## src/rtl/shtp_tx_arbiter.sv

```systemverilog
// Round-robin arbiter sharing one SHTP transmit byte path: 4-byte header, then payload pass-through.
// Optional payload-stall timeout with zero padding is enabled by defining SHTP_TX_TIMEOUT_EN.
module shtp_tx_arbiter #(
  parameter int NUM_REQ     = 4,
  parameter int MAX_PAYLOAD = 256,
  parameter int TIMEOUT_CYC = 1024
) (
  input  logic                    clk,
  input  logic                    rst,
  input  logic [NUM_REQ-1:0]      req_valid,
  input  logic [3*NUM_REQ-1:0]    req_channel,
  input  logic [15*NUM_REQ-1:0]   req_len,
  output logic [NUM_REQ-1:0]      req_grant,
  input  logic [8*NUM_REQ-1:0]    pl_data,
  input  logic [NUM_REQ-1:0]      pl_valid,
  output logic [NUM_REQ-1:0]      pl_ready,
  output logic [7:0]              tx_data,
  output logic                    tx_valid,
  input  logic                    tx_ready,
  output logic                    tx_first,
  output logic                    tx_last,
  output logic                    busy,
  output logic                    err_len,
  output logic                    err_timeout
);

  localparam int IDXW = $clog2(NUM_REQ);

  localparam logic [1:0] ST_IDLE    = 2'd0;
  localparam logic [1:0] ST_HDR     = 2'd1;
  localparam logic [1:0] ST_PAYLOAD = 2'd2;
  localparam logic [1:0] ST_PAD     = 2'd3;

  if (NUM_REQ < 2 || NUM_REQ > 8) begin : g_bad_num_req
    $error("shtp_tx_arbiter: NUM_REQ must be 2..8");
  end
  if (MAX_PAYLOAD < 0 || MAX_PAYLOAD > 32763) begin : g_bad_max_payload
    $error("shtp_tx_arbiter: MAX_PAYLOAD must be 0..32763");
  end
  if (TIMEOUT_CYC < 1) begin : g_bad_timeout
    $error("shtp_tx_arbiter: TIMEOUT_CYC must be >= 1");
  end

  logic [1:0]         state_q, state_d;
  logic [IDXW-1:0]    ptr_q, ptr_d;
  logic [NUM_REQ-1:0] grant_q, grant_d;
  logic [IDXW-1:0]    gidx_q, gidx_d;
  logic [2:0]         ch_q, ch_d;
  logic [14:0]        len_q, len_d;
  logic [14:0]        rem_q, rem_d;
  logic [7:0]         seq_cur_q, seq_cur_d;
  logic [1:0]         idx_q, idx_d;
  logic               err_len_q, err_len_d;
  logic               seq_inc;
  logic [7:0]         seq_q [8];

  logic               found;
  logic [IDXW-1:0]    sel;
  logic [IDXW-1:0]    ptr_inc;
  logic [2:0]         sel_ch;
  logic [14:0]        sel_len;
  logic [15:0]        hdr_len;
  int                 cand;

`ifdef SHTP_TX_TIMEOUT_EN
  localparam int STALL_W = $clog2(TIMEOUT_CYC + 1);
  logic [STALL_W-1:0] stall_q, stall_d;
  logic               err_to_q, err_to_d;
`endif

  // First pending requester at or after the pointer, wrapping around.
  always_comb begin
    // NOTE: every variable gets a default before any branch so no latch is inferred.
    found = 1'b0;
    sel   = '0;
    cand  = 0;
    for (int i = 0; i < NUM_REQ; i++) begin
      cand = int'(ptr_q) + i;
      if (cand >= NUM_REQ) cand = cand - NUM_REQ;
      if (!found && req_valid[cand]) begin
        found = 1'b1;
        sel   = IDXW'(cand);
      end
    end
  end

  assign sel_ch  = req_channel[sel*3 +: 3];
  assign sel_len = req_len[sel*15 +: 15];
  assign ptr_inc = (sel == IDXW'(NUM_REQ - 1)) ? '0 : sel + 1'b1;
  assign hdr_len = {1'b0, len_q + 15'd4};

  always_comb begin
    state_d   = state_q;
    ptr_d     = ptr_q;
    grant_d   = grant_q;
    gidx_d    = gidx_q;
    ch_d      = ch_q;
    len_d     = len_q;
    rem_d     = rem_q;
    seq_cur_d = seq_cur_q;
    idx_d     = idx_q;
    err_len_d = 1'b0;
    seq_inc   = 1'b0;
`ifdef SHTP_TX_TIMEOUT_EN
    stall_d   = stall_q;
    err_to_d  = 1'b0;
`endif
    case (state_q)
      ST_IDLE: begin
        grant_d = '0;
        // A grant still showing (length-error pulse) blocks arbitration for that cycle.
        if (found && grant_q == '0) begin
          ptr_d        = ptr_inc;
          grant_d[sel] = 1'b1;
          if (sel_len > 15'(MAX_PAYLOAD)) begin
            err_len_d = 1'b1;
          end else begin
            state_d   = ST_HDR;
            gidx_d    = sel;
            ch_d      = sel_ch;
            len_d     = sel_len;
            rem_d     = sel_len;
            seq_cur_d = seq_q[sel_ch];
            idx_d     = '0;
`ifdef SHTP_TX_TIMEOUT_EN
            stall_d   = '0;
`endif
          end
        end
      end
      ST_HDR: begin
        if (tx_valid && tx_ready) begin
          idx_d = idx_q + 2'd1;
          if (idx_q == 2'd3) begin
            if (len_q == '0) begin
              state_d = ST_IDLE;
              grant_d = '0;
              seq_inc = 1'b1;
            end else begin
              state_d = ST_PAYLOAD;
            end
          end
        end
      end
      ST_PAYLOAD: begin
        if (tx_valid && tx_ready) begin
          rem_d = rem_q - 15'd1;
          if (rem_q == 15'd1) begin
            state_d = ST_IDLE;
            grant_d = '0;
            seq_inc = 1'b1;
          end
        end
`ifdef SHTP_TX_TIMEOUT_EN
        if (pl_valid[gidx_q]) begin
          if (tx_ready) stall_d = '0;
        end else if (stall_q == STALL_W'(TIMEOUT_CYC - 1)) begin
          stall_d  = '0;
          err_to_d = 1'b1;
          state_d  = ST_PAD;
        end else begin
          stall_d = stall_q + 1'b1;
        end
`endif
      end
`ifdef SHTP_TX_TIMEOUT_EN
      ST_PAD: begin
        if (tx_ready) begin
          rem_d = rem_q - 15'd1;
          if (rem_q == 15'd1) begin
            state_d = ST_IDLE;
            grant_d = '0;
            seq_inc = 1'b1;
          end
        end
      end
`endif
      default: begin
        state_d = ST_IDLE;
        grant_d = '0;
      end
    endcase
  end

  always_ff @(posedge clk) begin
    if (rst) begin
      // NOTE: the sequence table is tiny and must restart at 0, so it is reset like any register.
      state_q   <= ST_IDLE;
      ptr_q     <= '0;
      grant_q   <= '0;
      gidx_q    <= '0;
      ch_q      <= '0;
      len_q     <= '0;
      rem_q     <= '0;
      seq_cur_q <= '0;
      idx_q     <= '0;
      err_len_q <= 1'b0;
      for (int i = 0; i < 8; i++) seq_q[i] <= '0;
`ifdef SHTP_TX_TIMEOUT_EN
      stall_q   <= '0;
      err_to_q  <= 1'b0;
`endif
    end else begin
      state_q   <= state_d;
      ptr_q     <= ptr_d;
      grant_q   <= grant_d;
      gidx_q    <= gidx_d;
      ch_q      <= ch_d;
      len_q     <= len_d;
      rem_q     <= rem_d;
      seq_cur_q <= seq_cur_d;
      idx_q     <= idx_d;
      err_len_q <= err_len_d;
      if (seq_inc) seq_q[ch_q] <= seq_q[ch_q] + 8'd1;
`ifdef SHTP_TX_TIMEOUT_EN
      stall_q   <= stall_d;
      err_to_q  <= err_to_d;
`endif
    end
  end

  always_comb begin
    tx_data  = '0;
    tx_valid = 1'b0;
    tx_first = 1'b0;
    tx_last  = 1'b0;
    pl_ready = '0;
    case (state_q)
      ST_HDR: begin
        tx_valid = 1'b1;
        tx_first = (idx_q == 2'd0);
        tx_last  = (idx_q == 2'd3) && (len_q == '0);
        case (idx_q)
          2'd0:    tx_data = hdr_len[7:0];
          2'd1:    tx_data = hdr_len[15:8];
          2'd2:    tx_data = {5'd0, ch_q};
          default: tx_data = seq_cur_q;
        endcase
      end
      ST_PAYLOAD: begin
        tx_data  = pl_data[{gidx_q, 3'b000} +: 8];
        tx_valid = pl_valid[gidx_q];
        pl_ready = grant_q & {NUM_REQ{tx_ready}};
        tx_last  = (rem_q == 15'd1);
      end
`ifdef SHTP_TX_TIMEOUT_EN
      ST_PAD: begin
        tx_valid = 1'b1;
        tx_last  = (rem_q == 15'd1);
      end
`endif
      default: ;
    endcase
  end

  assign req_grant = grant_q;
  assign busy      = (state_q != ST_IDLE);
  assign err_len   = err_len_q;
`ifdef SHTP_TX_TIMEOUT_EN
  assign err_timeout = err_to_q;
`else
  assign err_timeout = 1'b0;
`endif

endmodule
```

## config.mk

```make
export PLATFORM = asap7
export DESIGN_NAME = shtp_tx_arbiter
export DESIGN_NICKNAME = d
export VERILOG_FILES = /design/src/rtl/shtp_tx_arbiter.sv
export SDC_FILE = /design/constraint.sdc
export NUM_CORES = 1
export LEC_CHECK = 0
export ABC_AREA = 1
export BUFFER_PORTS_ARGS = -buffer_cell BUFx2_ASAP7_75t_R
export CORE_MARGIN = 0.5
export CORE_UTILIZATION = 60
export CORNER = WC
export DETAILED_ROUTE_END_ITERATION = 10
export PLACE_DENSITY = 0.86
export SETUP_SLACK_MARGIN = 5.0
export SLEW_MARGIN = 10
export SYNTH_ARGS = -nofsm -noshare
export SYNTH_HDL_FRONTEND = slang
export SYNTH_SLANG_ARGS = --single-unit
```

## constraint.sdc

```tcl
# times in ps, capacitances in fF
create_clock -name clk -period 1155 [get_ports clk]
set_input_delay 115.5 -clock clk [delete_from_list [all_inputs] [get_ports clk]]
set_output_delay 115.5 -clock clk [all_outputs]
set_load 1 [all_outputs]
```

==> run summary, run 1 <==
Fmax = 1.01 GHz
Clock Sinks = 121
core area = 237 um2
htree depth = 4
Yosys reg bits = 121
Clock power frac = 17.9%
status = finished clean
Final WS setup = 162 ps
WL/cell = 2.18 um
setup bufs post-CTS = 0
post-synth top area share = 24.5%
clock latency on the worst-skew pair = 126 ps
switching portion of total power = 50.7%
CTS Hold Bufs = 0
Peak VDD IR = 2000 uV
# fillers = 1168
row cnt = 57
CP Max Fanout = 21
Post-DRT Antenna Nets = 0
Flop pwr share = 17.3%
max cap viols = 0
Worst-path clk slew = 22 ps
Syn Area/Cell = 0.113 um2
final worst-path cycle share = 86.0%
GRT Util Overall = 15.0%
post-cts resize count = 0
synthesized cell area = 144 um2
final setup vio count = 0
Mapped Nets = 1388
share of layout cells above drive strength 1 = 23.8%
pre-CTS WS = 176 ps
Worst Setup Path Type = reg2reg
NumNets Final = 1495
Layout Skew = 8.70 ps
Syn-to-layout area delta = 10.1%
ys flop type = DFFHQNx1
Clock Tree Buf Depth = 2
top cells by count, synth = 191 x INVx1, 149 x NAND2x1, 131 x AOI21x1
Port Buffers = 135
Slew @ Worst Pin = 242 ps
endpoints failing hold = 0
Routed WL = 3280 um
Tmin final = 993 ps
HP Class = in2reg
Synth async-reset ratio = 0%
Power, Total = 709 uW
crit end category = flip-flop
diode count = 0
Syn Inst Count = 1273
leading cell type by number of instances after synthesis = INVx1
IO Count = 137
P_int = 348 uW
Slew Viols, Final = 0
Lkg Pwr = 1940 nW
Slew headroom = 24.4%
Die ar. = 272 um2
DRC = 0
Die Wd = 16.5 um
Overflow after GRT = 0
net switching power = 359 uW
final instance area = 158 um2
Synth cell types = 37
sequential-to-total area share from yosys stat = 24.5%
CTS root buf = BUFx4
YS warnings = 1
RSZ-0062 raised after global routing = no
Iteration-0 DRC Markers = 187
synth top area cells = DFFHQNx1 25%, AOI21x1 11%, NAND2x1 9.1%
Vias = 11654
DP HPWL = 2490 um
post-placement cell area = 152 um2
setup_tns = 0 ps
number of global-route vias before repair = 10762
critical path launch point type = flip-flop
combinational share of power = 64.9%
vias per inst = 7.74
Num CTS Buffers = 17
CTS tree = done
Critical Path AT = 1088 ps
Initial Util = 60.7%
pwr dens = 4480 nW/um2
Synth area leader = DFFHQNx1
largest net degree at the start of global routing = 38
GPL Wtd Cong = 0.635
Worst Path Required = 1250 ps
die span in y = 16.5 um
DR pass1 iterations = 4
first-pass GRT wire length = 5200 um
==> per-layer routing <==
layer | routed length, um | global-route usage (%) | part of all wire, % | up-vias
M7 | 0 | 0 | 0 | -
M6 | 0 | 0 | 0 | 0
M5 | 109 | 3.82 | 3.3 | 2
M4 | 338 | 2.89 | 10 | 143
M3 | 1720 | 32.4 | 53 | 870
M2 | 1110 | 33.3 | 34 | 6160
M1 | - | - | - | 4479
==> cell families after synthesis <==
logic type,after synthesis,synth area share (%)
buf+inv,265,10.5
flops,121,24.5
other cells,1,0.0304
compound gates,502,38.4
simple gates,374,25.4
xor+xnor,10,1.12
==> worst max-delay path: stages (launching register included) <==
cell and delay, ps:
DFFHQNx1 85, BUFx2 89, XOR2x2 88, NAND2x1 22
NAND2x1 40, NAND2x1 36, NAND2x2 86, INVx2 91
OAI21x1 40, AOI21x1 22, NOR2x1 28, AND2x2 38
INVx1 15, NOR2x1 22, OAI21x1 38, NOR2x2 96
BUFx2 70, NAND2x1 19, AOI21x1 18
==> path summary, 6_finish.rpt <==
kind	slack [ps]	end	from	cells past startpoint
hold / removal	42	seq_cur_q[5]$_SDFFE_PP0P_	rst	2
setup reg to reg	162	seq_cur_q[6]$_SDFFE_PP0P_	ptr_q[0]$_SDFFE_PP0P_	18
hold reg to reg	101	seq_cur_q[6]$_SDFFE_PP0P_	seq_cur_q[6]$_SDFFE_PP0P_	2
setup / recovery	162	seq_cur_q[6]$_SDFFE_PP0P_	ptr_q[0]$_SDFFE_PP0P_	18
==> power by group through the flow <==
stage / registers (mW) / clock network [mW] / logic, mW
2_1_floorplan: 0.123 / 0 / 0.437
3_3_place_gp: 0.125 / 0 / 0.452
3_5_place_dp: 0.125 / 0 / 0.457
4_1_cts: 0.122 / 0.126 / 0.457
5_1_grt: 0.123 / 0.130 / 0.479
6_report: 0.122 / 0.127 / 0.460
==> area by class of cell <==
type,instances,area (um2),share of cell area (%)
timing repair buffer,154,11.3,7.13
tap,114,3.32,2.10
tie,1,0.0437,0.0276
inverter,199,8.92,5.63
multi-input combinational,886,93.3,58.9
sequential,121,35.3,22.3
clock buffer,30,6.18,3.90
==> layout by cell type, fill, tap and decap left out, drive strengths merged, types with 2 or more instances in the layout <==
cell type / instances
AOI22: 4
AO21: 118
OA211: 7
BUF: 184
AND3: 49
AND4: 5
DFFHQN: 121
INV: 199
OR4: 2
NAND3: 35
OR3: 8
NAND2: 157
AND2: 38
AO22: 64
OAI21: 103
AND5: 3
AO32: 5
XOR2: 8
XNOR2: 2
AOI21: 131
NOR2: 76
OA21: 68
==> flip-flops by register name (all words and copies together), names as in the netlist, named ones only <==
register and flops:
seq_q 64, ch_q 3, seq_cur_q 8, idx_q 2
req_grant 4, ptr_q 2, rem_q 15, err_len 1
gidx_q 2, len_q 15, state_q 2
==> through the flow <==
step                instances  util (%)  hold WS [ps]
floorplan                1273         -          93.6
global placement         1475      64.3          99.5
detailed placement       1475      64.3          98.8
CTS                      1505      66.9          40.7
global route             1505      66.9          39.6
finish                   1505      66.9          41.8
Note: power is estimated with default switching activity, not from simulation.
==> inputs of run 2 (changes only) <==
- CORE_ASPECT_RATIO: unset -> 0.9
==> run summary, run 2 (synthesis results as in run 1) <==
Slew headroom = 23.3% (-1.1 points)
vias per inst = 7.78 (+0.41%)
core area = 237 um2 (about the same)
Worst-path clk slew = 23 ps (about the same)
switching portion of total power = 52.5% (+1.8 points)
NumNets Final = 1496 (+0.067%)
endpoints failing hold = 0 (unchanged)
CTS root buf = BUFx4
Critical Path AT = 1118 ps (+29 ps)
Lkg Pwr = 1930 nW (-0.66%)
Tmin final = 1018 ps (+24.3 ps)
htree depth = 4 (unchanged)
CTS tree = done
clock latency on the worst-skew pair = 125 ps (about the same)
status = finished clean
Top reg by flops = seq_q
largest net degree at the start of global routing = 38 (unchanged)
register-to-register path setup slack = 137 ps (-24 ps)
row cnt = 54 (-5.3%)
die span in y = 15.7 um (-4.8%)
Largest register FFs = 64 (unchanged)
max cap viols = 0 (unchanged)
P_int = 331 uW (-4.8%)
Num CTS Buffers = 17 (unchanged)
Fmax = 0.983 GHz (-2.4%)
DP HPWL = 2520 um (+0.86%)
commonest cells after routing, fill and taps aside = 190 x INVx1, 151 x BUFx2, 149 x NAND2x1
Clock Tree Buf Depth = 2 (unchanged)
DR WL M3 = 1580 um (-8.2%)
Placed Instances = 1470 (-0.34%)
Finished Layout Cells = 1501 (-0.27%)
Slew Viols, Final = 0 (unchanged)
first-pass GRT wire length = 5190 um (-0.13%)
IO Count = 137 (unchanged)
Syn-to-layout area delta = 9.66%
diode count = 0 (unchanged)
combinational share of power = 66.2% (+1.3 points)
final setup vio count = 0 (unchanged)
RSZ-0062 raised after global routing = no
GRT Util Overall = 14.7% (-0.25 points)
Die Wd = 17.3 um (+5.1%)
setup_tns = 0 ps (unchanged)
CP Max Fanout = 23 (+9.5%)
Clock power frac = 16.4% (-1.5 points)
critical path launch point type = flip-flop
net switching power = 368 uW (+2.4%)
Die ar. = 272 um2 (about the same)
CTS Hold Bufs = 0 (unchanged)
Flop pwr share = 17.4% (about the same)
Peak VDD IR = 2370 uV (+18%)
HP Class = in2reg
Clock Sinks = 121 (unchanged)
number of global-route vias before repair = 10520 (-2.2%)
commonest non-fill, non-tap cell in the layout = INVx1
Port Buffers = 135 (unchanged)
crit end category = flip-flop
WL/cell = 2.19 um (+0.63%)
pwr dens = 4450 nW/um2 (-0.70%)
pre-CTS WS = 151 ps (-24.3 ps)
final worst-path cycle share = 88.1% (+2.1 points)
DR pass1 iterations = 4 (unchanged)
Worst Setup Path Type = reg2reg
Iteration-0 DRC Markers = 206 (+10%)
Final WS setup = 137 ps (-24.3 ps)
max layer used = M5
Overflow after GRT = 0 (unchanged)
setup bufs post-CTS = 0 (unchanged)
post-cts resize count = 0 (unchanged)
Worst Path Required = 1255 ps (+5 ps)
biggest regs = seq_q: 64 flops, len_q: 15 flops, rem_q: 15 flops
Routed WL = 3290 um (+0.37%)
Slew @ Worst Pin = 246 ps (+3.54 ps)
DRC = 0 (unchanged)
GPL Wtd Cong = 0.612 (-3.6%)
Vias = 11671 (+0.15%)
DR WL M4 = 470 um (+39%)
Initial Util = 60.7% (about the same)
WL M2 = 1160 um (+5.2%)
Layout Skew = 8.98 ps (+0.285 ps)
share of layout cells above drive strength 1 = 23.9% (+0.11 points)
Post-DRT Antenna Nets = 0 (unchanged)
## run 2: power groups by stage
stage	Clock (mW)	Sequential [mW]	Combinational, mW
3_5_place_dp	0	0.125	0.459
3_3_place_gp	0	0.125	0.455
4_1_cts	0.115	0.122	0.460
2_1_floorplan	0	0.123	0.437
5_1_grt	0.118	0.122	0.483
6_report	0.115	0.122	0.464
## run 2: through the flow
stage                     hold WS, ps  util [%]  cell area, um2  power [mW]
final                            35.7      66.5             158       0.701
after global routing             32.9      66.5             158       0.724
after CTS                        33.3      66.5             158       0.697
after detailed placement         98.9      64.2             152       0.584
after global placement           98.5      64.2             152       0.580
after floorplan                  93.6         -             144       0.560
## run 2: worst max-delay path, stage by stage (launching register included)
cell and delay (ps):
DFFHQNx1 114, BUFx3 77, XOR2x2 80, OAI21x1 35
NAND2x2 41, NOR2x2 30, NAND2x2 25, NAND3x2 57
INVx4 81, OAI21x1 35, NAND2x1 46, NOR2x1 32
NAND2x1 25, NOR2x1 24, OAI21x1 46, NOR2x2 93
INVx1 76, AND3x1 54
## run 2: layer usage
| metal | up-vias | global-route usage (%) |
|---|---|---|
| M7 | - | 0 |
| M5 | 0 | 2.68 |
| M2 | 6126 | 36.2 |
| M3 | 942 | 29.1 |
| M1 | 4481 | - |
| M4 | 122 | 3.76 |
| M6 | 0 | 0 |
## run 2: area by class of cell
cell class,count,area [um2]
multi-input combinational,886,93.3
fill,1162,79.3
sequential,121,35.3
timing repair buffer,155,11.4
inverter,199,8.92
clock buffer,21,4.65
tap,108,3.15
clock inverter,10,0.948
tie,1,0.0437
## run 2: path summary, 6_finish.rpt
check                                                from                         to  cells after the start
worst max register to register      ptr_q[0]$_SDFFE_PP0P_     len_q[10]$_SDFFE_PP0P_                     17
worst min-delay path                                  rst  seq_cur_q[4]$_SDFFE_PP0P_                      2
worst min register to register  seq_cur_q[1]$_SDFFE_PP0P_  seq_cur_q[1]$_SDFFE_PP0P_                      2
worst max-delay path                ptr_q[0]$_SDFFE_PP0P_     len_q[10]$_SDFFE_PP0P_                     17
